### src/rtl/fpu_pkg.sv
// Shared FP issue definitions: op encodings, rounding modes, flag positions,
// and per-op latency lookup.
package fpu_pkg;

    localparam logic [6:0] FADD_S   = 7'b0000000;
    localparam logic [6:0] FSUB_S   = 7'b0000100;
    localparam logic [6:0] FMUL_S   = 7'b0001000;
    localparam logic [6:0] FMADD_S  = 7'b1000011;
    localparam logic [6:0] FMSUB_S  = 7'b1000111;
    localparam logic [6:0] FNMSUB_S = 7'b1001011;
    localparam logic [6:0] FNMADD_S = 7'b1001111;

    localparam logic [2:0] RNE = 3'b000;
    localparam logic [2:0] RTZ = 3'b001;
    localparam logic [2:0] RDN = 3'b010;
    localparam logic [2:0] RUP = 3'b011;
    localparam logic [2:0] RMM = 3'b100;
    localparam logic [2:0] DYN = 3'b111;

    localparam int FLAG_NV = 4;
    localparam int FLAG_DZ = 3;
    localparam int FLAG_OF = 2;
    localparam int FLAG_UF = 1;
    localparam int FLAG_NX = 0;

    // Latency field width; a latency of 0 marks an unsupported op.
    localparam int LAT_W = 3;

    function automatic logic [LAT_W-1:0] op_latency(input logic [6:0] funct7);
        logic [LAT_W-1:0] lat;
        case (funct7)
            FADD_S, FSUB_S:                         lat = LAT_W'(4);
            FMUL_S:                                 lat = LAT_W'(5);
            FMADD_S, FMSUB_S, FNMADD_S, FNMSUB_S:   lat = LAT_W'(6);
            default:                                lat = '0;
        endcase
        return lat;
    endfunction

    function automatic logic is_fma(input logic [6:0] funct7);
        return (funct7 == FMADD_S) || (funct7 == FMSUB_S) ||
               (funct7 == FNMADD_S) || (funct7 == FNMSUB_S);
    endfunction

endpackage

### src/rtl/fpu_issue_ctrl_slot_queue.sv
// Completion slot queue: one entry per future cycle. Entry 1 is the head
// (the op whose result is due this cycle); everything shifts down each clock.
module fpu_slot_queue
    import fpu_pkg::*;
#(
    parameter int MAX_LAT = 6
) (
    input  logic             clk,
    input  logic             rst,
    input  logic             ins_en,
    input  logic [LAT_W-1:0] ins_lat,
    input  logic [4:0]       ins_rd,
    input  logic             kill_all,
    output logic             head_valid,
    output logic             head_kill,
    output logic [4:0]       head_rd,
    output logic [MAX_LAT:0] occ_next
);

    // One spare always-empty entry above the top keeps the shift uniform.
    logic [MAX_LAT+1:1] valid_q;
    logic [MAX_LAT+1:1] kill_q;
    logic [4:0]         rd_q [1:MAX_LAT+1];

    // Shift toward the head, mark everything killed on flush, insert at L.
    always_ff @(posedge clk) begin
        if (rst) begin
            valid_q <= '0;
            kill_q  <= '0;
            for (int i = 1; i <= MAX_LAT + 1; i++) rd_q[i] <= '0;
        end else begin
            for (int i = 1; i <= MAX_LAT; i++) begin
                if (ins_en && (ins_lat == LAT_W'(i))) begin
                    valid_q[i] <= 1'b1;
                    kill_q[i]  <= 1'b0;
                    rd_q[i]    <= ins_rd;
                end else begin
                    valid_q[i] <= valid_q[i+1];
                    kill_q[i]  <= kill_q[i+1] | kill_all;
                    rd_q[i]    <= rd_q[i+1];
                end
            end
            valid_q[MAX_LAT+1] <= 1'b0;
            kill_q[MAX_LAT+1]  <= 1'b0;
            rd_q[MAX_LAT+1]    <= '0;
        end
    end

    assign head_valid = valid_q[1];
    assign head_kill  = kill_q[1];
    assign head_rd    = rd_q[1];
    // Bit i: slot i would be occupied after this cycle's shift. Bit 0 unused.
    assign occ_next   = {valid_q[MAX_LAT+1:2], 1'b0};

endmodule

### src/rtl/fpu_issue_ctrl.sv
// FP issue controller: hazard/slot checks, single-pulse issue to the FPU,
// fixed-latency completion tracking, writeback and sticky fflags.
module fpu_issue_ctrl
    import fpu_pkg::*;
#(
    parameter int MAX_LAT = 6,
    parameter int NREG    = 32
) (
    input  logic        clk,
    input  logic        rst,
    input  logic        in_valid,
    output logic        in_ready,
    input  logic [6:0]  in_funct7,
    input  logic [2:0]  in_funct3,
    input  logic [4:0]  in_rd,
    input  logic [4:0]  in_rs1,
    input  logic [4:0]  in_rs2,
    input  logic [4:0]  in_rs3,
    input  logic [31:0] in_rs1_data,
    input  logic [31:0] in_rs2_data,
    input  logic [31:0] in_rs3_data,
    input  logic [2:0]  csr_frm,
    input  logic        flush,
    output logic        fpu_op,
    output logic [31:0] fpu_rs1_data,
    output logic [31:0] fpu_rs2_data,
    output logic [31:0] fpu_rs3_data,
    output logic [6:0]  fpu_funct7,
    output logic [2:0]  fpu_funct3,
    output logic [2:0]  fpu_frm,
    input  logic [31:0] fpu_result,
    input  logic [4:0]  fpu_flags,
    input  logic        fpu_ready,
    output logic        wb_valid,
    output logic [4:0]  wb_rd,
    output logic [31:0] wb_data,
    output logic [4:0]  fflags_acc,
    input  logic        fflags_clr,
    output logic        illegal_op,
    output logic        protocol_err
);

    localparam int IGN_W = $clog2(MAX_LAT + 1);

    logic [NREG-1:0]  busy;
    logic [NREG-1:0]  busy_nxt;
    logic             clr_pend;
    logic [4:0]       clr_rd;
    logic [IGN_W-1:0] ign_cnt;

    logic [LAT_W-1:0] lat;
    logic [2:0]       rm;
    logic             fma;
    logic             legal;
    logic             hazard;
    logic             slot_hit;
    logic             issue;

    logic             head_valid;
    logic             head_kill;
    logic [4:0]       head_rd;
    logic [MAX_LAT:0] occ_next;
    logic             live_head;
    logic             done_ok;
    logic             perr_evt;

    fpu_slot_queue #(.MAX_LAT(MAX_LAT)) u_slot_queue (
        .clk        (clk),
        .rst        (rst),
        .ins_en     (issue),
        .ins_lat    (lat),
        .ins_rd     (in_rd),
        .kill_all   (flush),
        .head_valid (head_valid),
        .head_kill  (head_kill),
        .head_rd    (head_rd),
        .occ_next   (occ_next)
    );

    // Decode, hazard and slot checks, and the accept/issue decision.
    always_comb begin
        lat      = op_latency(in_funct7);
        fma      = is_fma(in_funct7);
        rm       = (in_funct3 == DYN) ? csr_frm : in_funct3;
        legal    = (lat != '0) && (rm <= RMM);
        hazard   = busy[in_rs1] | busy[in_rs2] | busy[in_rd] | (fma & busy[in_rs3]);
        slot_hit = occ_next[lat];
        // Illegal ops are consumed regardless of hazards; they never enter the pipe.
        in_ready = ~rst & ~flush & (~legal | (~hazard & ~slot_hit));
        issue    = in_valid & in_ready & legal;
    end

    assign fpu_op       = issue;
    assign fpu_rs1_data = issue ? in_rs1_data : '0;
    assign fpu_rs2_data = issue ? in_rs2_data : '0;
    assign fpu_rs3_data = issue ? in_rs3_data : '0;
    assign fpu_funct7   = issue ? in_funct7   : '0;
    assign fpu_funct3   = issue ? rm          : '0;
    assign fpu_frm      = fpu_funct3;

    // Head-of-queue completion; a flush this cycle kills the head as well.
    always_comb begin
        live_head = head_valid & ~head_kill & ~flush;
        done_ok   = live_head & fpu_ready;
        perr_evt  = (live_head & ~fpu_ready) |
                    (~head_valid & fpu_ready & (ign_cnt == '0));
    end

    // Busy scoreboard next value: clears lag writeback by one cycle.
    always_comb begin
        busy_nxt = busy;
        if (clr_pend) busy_nxt[clr_rd] = 1'b0;
        if (issue)    busy_nxt[in_rd]  = 1'b1;
        if (flush)    busy_nxt         = '0;
    end

    // Scoreboard, writeback, flag accumulation and error state.
    always_ff @(posedge clk) begin
        if (rst) begin
            busy         <= '0;
            clr_pend     <= 1'b0;
            clr_rd       <= '0;
            wb_valid     <= 1'b0;
            wb_rd        <= '0;
            wb_data      <= '0;
            fflags_acc   <= '0;
            illegal_op   <= 1'b0;
            protocol_err <= 1'b0;
            ign_cnt      <= IGN_W'(MAX_LAT);
        end else begin
            busy       <= busy_nxt;
            illegal_op <= in_valid & in_ready & ~legal;
            wb_valid   <= done_ok;
            if (done_ok) begin
                wb_rd   <= head_rd;
                wb_data <= fpu_result;
            end
            fflags_acc <= (fflags_clr ? 5'b0 : fflags_acc) | (done_ok ? fpu_flags : 5'b0);
            // A missing result still frees its destination register.
            clr_pend <= live_head;
            clr_rd   <= head_rd;
            if (perr_evt) protocol_err <= 1'b1;
            if (ign_cnt != '0) ign_cnt <= ign_cnt - 1'b1;
        end
    end

endmodule

### config.mk
export PLATFORM = ihp-sg13g2
export DESIGN_NAME = fpu_issue_ctrl
export DESIGN_NICKNAME = d
export VERILOG_FILES = /design/src/rtl/fpu_pkg.sv /design/src/rtl/fpu_issue_ctrl_slot_queue.sv /design/src/rtl/fpu_issue_ctrl.sv
export SDC_FILE = /design/constraint.sdc
export NUM_CORES = 1
export LEC_CHECK = 0
export BUFFER_PORTS_ARGS = -buffer_cell sg13g2_buf_2
export CAP_MARGIN = 20
export CORE_ASPECT_RATIO = 0.75
export CORE_MARGIN = 35
export CORE_UTILIZATION = 52
export CTS_CLUSTER_SIZE = 5
export DETAILED_ROUTE_END_ITERATION = 10
export PLACE_DENSITY = 0.89
export SETUP_SLACK_MARGIN = 0.3
export SLEW_MARGIN = 20
export SYNTH_ARGS = -nofsm -noshare
export SYNTH_HDL_FRONTEND = slang
export SYNTH_HIERARCHICAL = 1
export SYNTH_SLANG_ARGS = --single-unit
### constraint.sdc
create_clock -name clk -period 2.4 [get_ports clk]
set_input_delay 0.24 -clock clk [delete_from_list [all_inputs] [get_ports clk]]
set_output_delay 0.24 -clock clk [all_outputs]
set_load 0.05 [all_outputs]
; ---- Word level (Yosys, flattened, before mapping)
; Memories as Yosys holds them, arrays and structs flattened.
; Cells that the tools add are included.
[totals]
ff_bits = 100
ram_bits = 35
in_bits = 172
out_inout_bits = 156
wordCells = 200
mem_count = 1
[mem_list]
columns = name, words, word_bits, read_ports, rd_clocked_by_memory_dff, wr, line
row1 = u_slot_queue.rd_q, 7, 5, 7, 0, 7, fpu_issue_ctrl_slot_queue.sv:23  ; logic [4:0] rd_q [1:MAX_LAT+1];
[op_classes]
add_sub_neg = 1
n_lt_le_gt_ge = 9
eq_ne = 13
n_mux = 83
bitwise = 49
n_reduce_logical = 25
[op_table]
columns = operator, n
row1 = 32-bit 2-to-1 mux, 5
row2 = 5-bit 2-to-1 mux, 15
row3 = 1-bit 2-to-1 mux, 52
row4 = 32-bit bitwise AND, 1
row5 = 32-bit inverter, 1
row6 = 32-bit bitwise OR, 1
row7 = 5-bit by 6-bit less-than comparator with 1-bit output (second input constant), 5
row8 = 7-bit == test (second input constant), 4
row9 = 1-bit bitwise OR, 24
row10 = 1-bit binary-select mux with 5-bit select, 4
row11 = 2-bit OR reduction, 8
row12 = 1-bit bitwise AND, 13
row13 = 3-bit == test (second input constant), 4
row14 = 1-bit demux with 5-bit select, 2
row15 = 5-bit by 1-bit >= comparator with 1-bit output (second input constant), 2
row16 = 1-bit logical AND, 9
row17 = 3-bit one-hot mux with 3 select lines, 1
row18 = 1-bit inverter, 8
row19 = 7-bit by 3-bit == test with 1-bit output (second input constant), 1
row20 = 7-bit by 4-bit == test with 1-bit output (second input constant), 1
row21 = 7-bit logical NOT, 1
row22 = 7-bit 2-to-1 mux, 1
row23 = 3-bit by 2-bit == test with 1-bit output (second input constant), 2
row24 = 3-bit 2-to-1 mux, 2
row25 = other kinds (10), 13

; ---- Depth between registers and ports, before layout
; Gate-level depths: netlist of the first run.
[logic_depth]
ltp_word = 18
mapped_depth = 14
depth_no_buf = 10

; ---- Modules after synthesis
; The synthesis of the first run kept the hierarchy.
[modules_own_cells]
columns = mod, n_inst, cells_each, area_each_um2
row1 = fpu_issue_ctrl, 1, 735, 10791.7
row2 = fpu_slot_queue, 1, 170, 3398.4

; ---- Worst setup path before layout of the first run
; Ideal clock, no wire load.
[synth_path]
kind = input-to-output
startpoint = input port in_rs2[0]
endpoint = output port fpu_funct3[2]
arrival_ns = 2.312
t_required_ns = 2.160
path_slack_ns = -0.152
cell_stages = 10
cell_sequence = buf_4 buf_4 mux2_1 o21ai_1 nor4_1 nor4_2 nand3_1 or3_1 nor4_1 buf_1
[synth_between]
elab_chain_len = 12
[synth_lines]
columns = item, line
row1 = start: declaration, fpu_issue_ctrl.sv:17  ; input logic [4:0] in_rs2,
row2 = 1-bit binary-select mux with 5-bit select, fpu_issue_ctrl.sv:86  ; hazard = busy[in_rs1] | busy[in_rs2] | busy[in_rd] | (fma & busy[in_rs3]);
row3 = 1-bit 2-to-1 mux (not written as such), fpu_issue_ctrl.sv:86
row4 = 1-bit bitwise OR (3 in series), fpu_issue_ctrl.sv:86
row5 = 1-bit inverter, fpu_issue_ctrl.sv:89  ; in_ready = ~rst & ~flush & (~legal | (~hazard & ~slot_hit));
row6 = 1-bit bitwise AND, fpu_issue_ctrl.sv:89
row7 = 1-bit bitwise OR, fpu_issue_ctrl.sv:89
row8 = 1-bit bitwise AND, fpu_issue_ctrl.sv:89
row9 = 1-bit bitwise AND (2 in series), fpu_issue_ctrl.sv:90  ; issue = in_valid & in_ready & legal;
row10 = 3-bit 2-to-1 mux, fpu_issue_ctrl.sv:98  ; assign fpu_funct3 = issue ? rm : '0;
row11 = end: declaration, fpu_issue_ctrl.sv:29  ; output logic [2:0] fpu_funct3,
; Every way passes these cells. The select of a mux whose other input is x is not followed.

; ---- Final worst setup path of the first run
[layout_path]
startpoint = register busy[11]
endpoint = output port fpu_rs1_data[15]
[layout_between]
elab_chain_len = 12
elab_cells_between_ends = 19
classes_between = mux (9) / bitwise (10)
[layout_lines]
columns = item, line
row1 = start: declaration, fpu_issue_ctrl.sv:45  ; logic [NREG-1:0] busy;
row2 = start signal: assignment, fpu_issue_ctrl.sv:131  ; busy <= busy_nxt;
row3 = 1-bit binary-select mux with 5-bit select, fpu_issue_ctrl.sv:86
row4 = 1-bit 2-to-1 mux (not written as such), fpu_issue_ctrl.sv:86
row5 = 1-bit bitwise OR (2 in series), fpu_issue_ctrl.sv:86
row6 = 1-bit bitwise OR (*), fpu_issue_ctrl.sv:86
row7 = 1-bit inverter (*), fpu_issue_ctrl.sv:89
row8 = 1-bit bitwise AND (*), fpu_issue_ctrl.sv:89
row9 = 1-bit bitwise OR (*), fpu_issue_ctrl.sv:89
row10 = 1-bit bitwise AND (*), fpu_issue_ctrl.sv:89
row11 = 1-bit bitwise AND (*) (2 in series), fpu_issue_ctrl.sv:90
row12 = 32-bit 2-to-1 mux (*), fpu_issue_ctrl.sv:94  ; assign fpu_rs1_data = issue ? in_rs1_data : '0;
row13 = end: declaration, fpu_issue_ctrl.sv:25  ; output logic [31:0] fpu_rs1_data,
; Every way passes the cells marked *; elsewhere a longest branch is shown, timed or not. The select of a mux whose other input is x is not followed.

==> impl_metrics.json, run 1 <==
{
  "status": "complete, but fails checks",
  "violations": "max-fanout violations, negative setup slack",
  "synth.area.mux_share_pct": 8.912,
  "synth_comb_area_leader": "simple AND/OR/NAND/NOR gates",
  "grt_pass1_wl_mm": 79.55,
  "synth-compound-area-share_pct": 9.306,
  "ios": 328,
  "dp.cells": 1368,
  "synthFlopType": "dfrbpq_1",
  "yosysWarnings": 5,
  "cts_sinks": 128,
  "finalSetupViolCount": 77,
  "wirelength_mm": 63.52,
  "synth_cell_types": 36,
  "layout_min_cycle_time_ns": 2.451,
  "synth.most_common_cell": "nand2_1",
  "diodes": 0,
  "avgSynthCellArea_um2": 15.68,
  "clkPwrFrac_pct": 45.9,
  "end_kind": "primary output",
  "syn2layout_area_growth_pct": 59.72,
  "dieArea_um2": 55560,
  "cts-htree-levels": 5,
  "worst_pin_slew_ns": 0.7114,
  "cp_slowest_stage_delay_ns": 0.23,
  "path_delay_family": "simple AND/OR/NAND/NOR gates",
  "ys_seq_area_share_pct": 44.19,
  "fillers": 791,
  "power_density_nw_per_um2": 269.1,
  "antenna_found_initial": 0,
  "start_util_pct": 53.24,
  "portBuffers": 325,
  "vias": 10084,
  "place_ws_ns": -0.01746,
  "core_um2": 26650,
  "finish.utilization_pct": 85.04,
  "drt_iter0_markers": 1093,
  "layout.nets": 1659,
  "grt_start_max_net_pins": 17,
  "max_freq_mhz": 408.1,
  "ys_top_cells_by_count": "nand2_1, dfrbpq_1, and2_1",
  "clock-root-buffer": "buf_8",
  "drcViolationCount": 0,
  "synth_seq_cells": 128,
  "dr.pass1.iters": 5,
  "gp_congestion": 0.7294,
  "die_x_um": 260.8,
  "wire_per_inst_um": 42.78,
  "drv_slew": 0,
  "p_sw_mw": 1.044,
  "synth_top_area_share_pct": 44.19,
  "yosys-top-cells-area": "dfrbpq_1, nand2_1, and2_1",
  "synth_area_leader_cell": "dfrbpq_1",
  "synthesis.area_um2": 14190,
  "cts_tree": "done",
  "seq_power_share_pct": 47.7,
  "irDropWorstVdd_mv": 12.22,
  "crit_chain": "buf_1 > mux4_1 > nor2_1 > nor4_1 > a21oi_1 > a22oi_1 > nor4_2 > buf_8 > buf_16 > buf_16 > and2_1 > buf_8",
  "crit_type": "register to primary output",
  "setup.worst_path.start_class": "register",
  "hold_violations": 0,
  "clk_pin_slew_ns": 0.02,
  "power_leakage_nw": 535.9,
  "viasPerCell": 6.791,
  "taps": 0,
  "clk_latency_ns": 0.37,
  "place_hpwl_mm": 40.55,
  "cp_max_fo": 8,
  "synth_xor_area_share_pct": 0,
  "grt_use_total_pct": 13.13,
  "skew_ns": 0.01042,
  "ant_nets": 0,
  "clockBufferDepth": 3,
  "period_share_pct": 102.1,
  "grt-ovfl-total": 0,
  "synthSimpleGateAreaFrac_pct": 30.47,
  "finalNonFillerCells": 1485,
  "dpl_cell_area_um2": 17900,
  "crit_arrival_ns": 2.21,
  "switching_share_pct": 17.12,
  "fin_area_um2": 22670,
  "hold_class": "input port to register",
  "timing.final.ws_setup_ns": -0.05065,
  "dieHeight_um": 213.1,
  "rows": 37,
  "pwr-share-comb_pct": 6.4,
  "drv_fanout": 1,
  "internal_power_mw": 5.054,
  "drive_gt1_share_pct": 36.70,
  "crit_path_top_delay_cell": "nor4_2",
  "cts_inserted_buffers": 49,
  "grt_pass1_vias": 8833,
  "max_slew_margin_pct": 71.63,
  "cap_viol_max_count": 0,
  "rsz0062_at_grt": "yes",
  "cp.required_ns": 2.16,
  "netlist_instances": 905,
  "cp_num_buf_inv": 5
}
tightest hold or removal path, cell delays in order:
cell and delay [ns]:
buf_2 0.06, nand2_1 0.03, a21oi_1 0.05
placed cells by master (no fill, tap or decap), drive strengths merged, types with 35 or more instances in the layout:
cell type and instances:
nand2 146, nor3 38, nor2 47, tiehi 128, buf 530, o21ai 35
a21oi 56, nand3 43, and2 107, dfrbpq 128
kinds of logic (layout without fill, tap and decap cells):
| family | after synthesis | count (layout) |
|---|---|---|
| flip-flops | 128 | 128 |
| AND/OR/NAND/NOR | 488 | 488 |
| AO/OA/AOI/OAI | 131 | 131 |
| buffers and inverters | 103 | 555 |
| other | 4 | 132 |
| multiplexers | 51 | 51 |
metal layers:
metal   track usage [%]  vias to the layer above  wire, um
Metal1                -                     4243         -
Metal2            34.86                     4849     32180
Metal3            17.86                      966     22920
Metal4            1.849                       26      8257
Metal5                0                        -       165
final timing paths:
path / startpoint / to / slack, ns / cells after the start
setup / recovery: busy[11]$_SDFF_PP0_ / fpu_rs1_data[15] / -0.05 / 12
hold / removal: fpu_result[29] / wb_data[29]$_SDFFE_PP0P_ / 0.05 / 3
setup reg to reg: busy[6]$_SDFF_PP0_ / busy[3]$_SDFF_PP0_ / -0.04 / 21
hold reg to reg: u_slot_queue/rd_q[0][3]$_DFF_P_ / clr_rd[3]$_SDFF_PP0_ / 0.28 / 1
state kept, by name, summed over array words and instances (netlist names):
register,cells
busy,32
illegal_op,1
protocol_err,1
u_slot_queue/rd_q,30
wb_rd,5
clr_rd,5
u_slot_queue/valid_q,6
u_slot_queue/kill_q,6
wb_valid,1
ign_cnt,3
wb_data,32
clr_pend,1
fflags_acc,5
per-stage QoR:
step / setup TNS [ns] / hold WS (ns) / power [mW]
after floorplan: 0 / 0.2576 / 3.105
after detailed placement: -0.08395 / 0.2617 / 3.243
after global placement: 0 / 0.2632 / 3.234
after global routing: -12.99 / 0.02090 / 6.222
final: -1.137 / 0.04874 / 6.099
after CTS: 0 / 0.02578 / 6.020
final cells by class:
cell class | count | area, um2 | area share (%)
Clock buffer | 49 | 1504 | 6.636
Tie cell | 132 | 958.0 | 4.227
Timing Repair Buffer | 481 | 6552 | 28.91
Inverter | 25 | 136.1 | 0.6004
Multi-Input combinational cell | 670 | 7207 | 31.80
Sequential cell | 128 | 6309 | 27.83
power groups by stage:
stage / registers [mW] / clock network [mW] / logic [mW]
after detailed placement: 2.93 / 0 / 0.313
after global routing: 2.91 / 2.90 / 0.411
final: 2.91 / 2.80 / 0.392
after floorplan: 2.93 / 0 / 0.176
after CTS: 2.91 / 2.78 / 0.332
after global placement: 2.93 / 0 / 0.306
timing repair:
item	in CTS	in global routing
setup buffers	28	40
hold buffers	0	0
pin swaps	98	25
setup endpoints to repair	109	178
endpoints found under the hold margin	0	0
gates resized for setup	289	128
Power figures use the tool's default switching activity.
==> run 2: changes to the inputs <==
--- a/config.mk
+++ b/config.mk
@@ -12,7 +12,7 @@
 export CORE_UTILIZATION = 52
 export CTS_CLUSTER_SIZE = 5
 export DETAILED_ROUTE_END_ITERATION = 10
-export PLACE_DENSITY = 0.89
+export PLACE_DENSITY_LB_ADDON = 0.1
 export SETUP_SLACK_MARGIN = 0.3
 export SLEW_MARGIN = 20
 export SYNTH_ARGS = -nofsm -noshare
==> run 2 against run 1 <==
  * The run ends with max-fanout violations unresolved
  * Worst setup slack better by 0.052 ns
  * Critical path depth is 1 lower
  * Sequential power hardly changed
  * Hold slack worse by 0.0028 ns
  * Cell area is 1.1% lower
  * Largest power group unchanged
  * Highest routed layer unchanged
==> impl_metrics.json, run 2 (same netlist as run 1, synthesis figures left out) <==
{
  "grt-ovfl-total": 0,
  "worst_pin_slew_ns": 0.7523,
  "drcViolationCount": 0,
  "crit_type": "register to primary output",
  "top_regs": "busy x32, wb_data x32, u_slot_queue/rd_q x30",
  "final_cell_mix": "buf_2, buf_8, nand2_1",
  "dieArea_um2": 55560,
  "taps": 0,
  "die_x_um": 260.8,
  "drive_gt1_share_pct": 35.70,
  "clk_latency_ns": 0.37,
  "antenna_found_initial": 0,
  "violations": "max-fanout violations",
  "reg2reg_depth": 20,
  "grt_pass1_vias": 8470,
  "clk_pin_slew_ns": 0.02,
  "power_density_nw_per_um2": 270.6,
  "core_um2": 26650,
  "mostFrequentLayoutCell": "buf_2",
  "drv_fanout": 1,
  "finalNonFillerCells": 1465,
  "max_slew_margin_pct": 70.00,
  "cts_sinks": 128,
  "period_share_pct": 99.96,
  "skew_ns": 0.01467,
  "place_hpwl_mm": 41.61,
  "cts-htree-levels": 5,
  "layout.nets": 1639,
  "fillers": 897,
  "end_kind": "primary output",
  "hold_slack_ns": 0.04597,
  "setup.worst_path.start_class": "register",
  "finalSetupViolCount": 0,
  "ant_nets": 0,
  "max_freq_mhz": 416.8,
  "finish.utilization_pct": 84.11,
  "dr.pass1.iters": 5,
  "cp_max_fo": 8,
  "reg2reg_from": "busy[11]$_SDFF_PP0_",
  "clockBufferDepth": 3,
  "drt_iter0_markers": 812,
  "critPathLaunch": "busy[3]$_SDFF_PP0_",
  "crit_end": "fpu_rs2_data[10]",
  "power_leakage_nw": 526.2,
  "clock-root-buffer": "buf_8",
  "syn2layout_area_growth_pct": 57.97,
  "hold_violations": 0,
  "grt_start_max_net_pins": 17,
  "ff2ff_setup_slack_ns": 0.03,
  "multi_input_area_um2": 7163,
  "ios": 328,
  "layout_min_cycle_time_ns": 2.399,
  "wirelength_mm": 58.17,
  "regArea_um2": 6314,
  "viasPerCell": 6.302,
  "dp.cells": 1361,
  "diodes": 0,
  "finalSetupTns_ns": 0,
  "dieHeight_um": 213.1,
  "rows": 37,
  "cap_viol_max_count": 0,
  "drv_slew": 0,
  "cts_tree": "done",
  "irDropWorstVdd_mv": 5.687,
  "status": "complete, but fails checks",
  "hold_class": "input port to register",
  "grt_use_total_pct": 12.49,
  "rsz0062_at_grt": "yes",
  "crit_arrival_ns": 2.16,
  "cp.required_ns": 2.16,
  "gp_congestion": 0.7756,
  "start_util_pct": 53.24,
  "vias": 9233,
  "r2r-end": "busy[30]$_SDFF_PP0_",
  "portBuffers": 325,
  "cts_inserted_buffers": 49,
  "wire_per_inst_um": 39.70,
  "grt_pass1_wl_mm": 75.26
}
## run 2: routing by layer
layer   global-route usage [%]  wire [um]  vias up
Metal3                   17.59      22110      654
Metal2                   32.53      30000     4370
Metal4                   1.618       5873       25
Metal5                       0        180        -
Metal1                       -          -     4184
## run 2: repair_timing
item | in CTS | in global routing
setup buffers | 25 | 30
hold endpoints to repair | 0 | 0
gates resized for setup | 277 | 109
hold buffers | 0 | 0
setup endpoints to repair | 108 | 178
pin swaps | 97 | 35
## run 2: where the power goes
group	internal [mW]	switching [mW]
sequential	2.90	0.00502
clock	1.97	0.811
combinational	0.179	0.196
total	5.05	1.01
## run 2: worst min-delay path by stage
stage                                  startpoint                            endpoint  depth (start not counted)
6_report                           fpu_result[18]            wb_data[18]$_SDFFE_PP0P_                          3
5_1_grt                            fpu_result[27]            wb_data[27]$_SDFFE_PP0P_                          3
4_1_cts                            fpu_result[30]            wb_data[30]$_SDFFE_PP0P_                          3
3_5_place_dp   u_slot_queue/valid_q[3]$_SDFF_PP0_  u_slot_queue/valid_q[2]$_SDFF_PP0_                          2
3_3_place_gp      u_slot_queue/rd_q[0][1]$_DFF_P_                clr_rd[1]$_SDFF_PP0_                          1
2_1_floorplan  u_slot_queue/valid_q[3]$_SDFF_PP0_  u_slot_queue/valid_q[2]$_SDFF_PP0_                          2
## run 2: stage by stage
stage	cell area, um2	power (mW)	setup WS, ns
floorplan	15140	3.105	0.2583
global placement	17880	3.238	0.1058
detailed placement	17880	3.242	0.06697
CTS	21530	6.007	0.1768
global route	22420	6.202	-0.08247
finish	22420	6.066	0.0009934
## run 2: final cells by class
cell class | instances | area share (%)
tie cells | 132 | 4.274
flip-flops and latches | 128 | 28.17
inverters | 25 | 0.6070
multi-input cells | 670 | 31.95
clock buffers | 49 | 6.710
repair buffers | 461 | 28.29
## run 2: critical path, cell delays in order, from the launching register on
cell      delay [ns]
dfrbpq_2        0.22
mux4_1          0.20
nor2_1          0.09
nor4_1          0.09
nor4_2          0.18
nand3_1         0.20
nor4_2          0.24
buf_8           0.16
buf_16          0.10
buf_16          0.08
and2_1          0.12
buf_8           0.11
==> run 3: changes to the inputs <==
--- a/config.mk
+++ b/config.mk
@@ -10,6 +10,7 @@
 export CORE_ASPECT_RATIO = 0.75
 export CORE_MARGIN = 35
 export CORE_UTILIZATION = 52
+export CTS_BUF_LIST = sg13g2_buf_16
 export CTS_CLUSTER_SIZE = 5
 export DETAILED_ROUTE_END_ITERATION = 10
 export PLACE_DENSITY_LB_ADDON = 0.1
==> run 3 against run 2 <==
  * The flow still finishes with violations (max-fanout violations)
  * Count of clock-buffer cells in the layout unchanged
  * Non-clock buffer count decreased by 2
  * Combinational power increased by 3%
  * Sequential power about the same
  * Global-route usage increased by 0.15 points
  * Via count increased by 1.7%
  * Clock skew decreased by 0.0056 ns
  * First-iteration DRC count increased by 21%
  * Cell area increased by 3.2%
  * Largest cell class unchanged
  * Hold slack improved by 0.082 ns
  * Highest routed layer unchanged
==> impl_metrics.json, run 3 (same netlist as run 1, synthesis figures left out) <==
{
  "cts_inserted_buffers": 49,
  "dr.max_layer_used": "Metal5",
  "setup.worst_path.start_class": "register",
  "grt-ovfl-total": 0,
  "grt_use_total_pct": 12.64,
  "layout_min_cycle_time_ns": 2.312,
  "wirelength_mm": 59.95,
  "critPathLaunch": "busy[14]$_SDFF_PP0_",
  "violations": "max-fanout violations",
  "reg2reg_from": "busy[11]$_SDFF_PP0_",
  "final_cell_mix": "buf_2, nand2_1, tiehi",
  "hold_violations": 0,
  "drv_slew": 0,
  "layout.nets": 1637,
  "antenna_found_initial": 0,
  "start_util_pct": 53.24,
  "taps": 0,
  "core_um2": 26650,
  "wl_metal3_mm": 22.29,
  "max_slew_margin_pct": 71.38,
  "r2r-end": "busy[30]$_SDFF_PP0_",
  "clock-root-buffer": "buf_16",
  "timing.final.ws_setup_ns": 0.08799,
  "crit_end": "fpu_rs1_data[10]",
  "drive_gt1_share_pct": 35.13,
  "hold_class": "input port to register",
  "cap_viol_max_count": 0,
  "place_ws_ns": 0.06697,
  "diodes": 0,
  "status": "complete, but fails checks",
  "cts_tree": "done",
  "cp_slowest_stage_delay_ns": 0.24,
  "clk_pin_slew_ns": 0.02,
  "wl_metal2_mm": 31.25,
  "clockBufferDepth": 3,
  "grt_pass1_wl_mm": 76.37,
  "rows": 37,
  "clk_latency_ns": 0.28,
  "rsz0062_at_grt": "yes",
  "mostFrequentLayoutCell": "buf_2",
  "viasPerCell": 6.421,
  "vias": 9394,
  "gp_congestion": 0.7756,
  "grt_pass1_vias": 8588,
  "crit_cells": 12,
  "cts_sinks": 128,
  "die_x_um": 260.8,
  "end_kind": "primary output",
  "power_leakage_nw": 514.3,
  "portBuffers": 325,
  "ctsHoldBuffers": 0,
  "drt_iter0_markers": 983,
  "crit_path_top_delay_cell": "nor4_2",
  "ff2ff_setup_slack_ns": 0.14,
  "reg2reg_depth": 18,
  "worst_pin_slew_ns": 0.7176,
  "route.metal4.wl_mm": 6.241,
  "dr.pass1.iters": 5,
  "crit_type": "register to primary output",
  "drv_fanout": 1,
  "ios": 328,
  "drcViolationCount": 0,
  "dieArea_um2": 55560,
  "period_share_pct": 96.33,
  "path_delay_family": "simple AND/OR/NAND/NOR gates",
  "dieHeight_um": 213.1,
  "skew_ns": 0.009100,
  "crit_chain": "buf_1 > mux2_1 > o21ai_1 > nor4_1 > nor4_2 > nand3_1 > nor4_2 > buf_8 > buf_16 > buf_16 > and2_2 > buf_8",
  "grt_start_max_net_pins": 17,
  "place_hpwl_mm": 41.61,
  "ant_nets": 0,
  "power_density_nw_per_um2": 312.6,
  "fin_area_um2": 23130,
  "max_freq_mhz": 432.5,
  "top_regs": "busy x32, wb_data x32, u_slot_queue/rd_q x30",
  "crit_arrival_ns": 2.07,
  "wire_per_inst_um": 40.98,
  "syn2layout_area_growth_pct": 62.98,
  "dpl_cell_area_um2": 17880,
  "cp_max_fo": 8,
  "irDropWorstVdd_mv": 5.179,
  "cts-htree-levels": 5,
  "finalSetupViolCount": 0,
  "cp_num_buf_inv": 5,
  "min_path_cells": 3,
  "cp.required_ns": 2.16
}
run 3: through the flow:
step	power, mW	utilization (%)	setup TNS (ns)	hold slack, ns	instances
after floorplan	3.105	-	0	0.2576	1033
after global placement	3.238	67.09	0	0.2643	1361
after detailed placement	3.242	67.09	0	0.2687	1361
after CTS	7.160	82.97	0	0.1013	1437
after global routing	7.363	86.78	-0.008432	0.08656	1463
final	7.230	86.78	0	0.1280	1463
run 3: timing repair:
| item | in CTS | in global routing |
|---|---|---|
| gates resized for setup | 256 | 120 |
| setup endpoints to repair | 109 | 172 |
| pin swaps | 87 | 41 |
| cloned | 0 | 0 |
| setup buffers | 27 | 26 |
run 3: metal layers:
metal / vias to the layer above / track usage (%)
Metal2: 4447 / 33.63
Metal1: 4182 / -
Metal3: 743 / 17.61
Metal4: 22 / 1.071
Metal5: - / 0.07981
run 3: area by class of cell:
class	instances	area, um2
Fill cell	777	3524
Multi-Input combinational cell	670	7141
Tie cell	132	958.0
Sequential cell	128	6318
Inverter	25	136.1
Clock buffer	49	2223
Timing Repair Buffer	459	6352
run 3: worst register-to-register path, delay by kind of cell (launching register included):
| family | cells | stage delay [ns] |
|---|---|---|
| buffers and inverters | 12 | 0.98 |
| AO/OA/AOI/OAI | 2 | 0.30 |
| AND/OR/NAND/NOR | 2 | 0.28 |
| multiplexers | 2 | 0.36 |
| flip-flops | 1 | 0.21 |
run 3: worst min path at each step:
stage,from,end,slack [ns]
after global routing,fpu_result[27],wb_data[27]$_SDFFE_PP0P_,0.09
after CTS,fpu_result[30],wb_data[30]$_SDFFE_PP0P_,0.10
final,fpu_result[18],wb_data[18]$_SDFFE_PP0P_,0.13
after detailed placement,u_slot_queue/valid_q[3]$_SDFF_PP0_,u_slot_queue/valid_q[2]$_SDFF_PP0_,0.27
after floorplan,u_slot_queue/valid_q[3]$_SDFF_PP0_,u_slot_queue/valid_q[2]$_SDFF_PP0_,0.26
after global placement,u_slot_queue/rd_q[0][1]$_DFF_P_,clr_rd[1]$_SDFF_PP0_,0.26
run 3: power by group:
part / switching, mW / internal (mW)
clock network: 0.981 / 2.95
registers: 0.00521 / 2.91
logic: 0.202 / 0.182
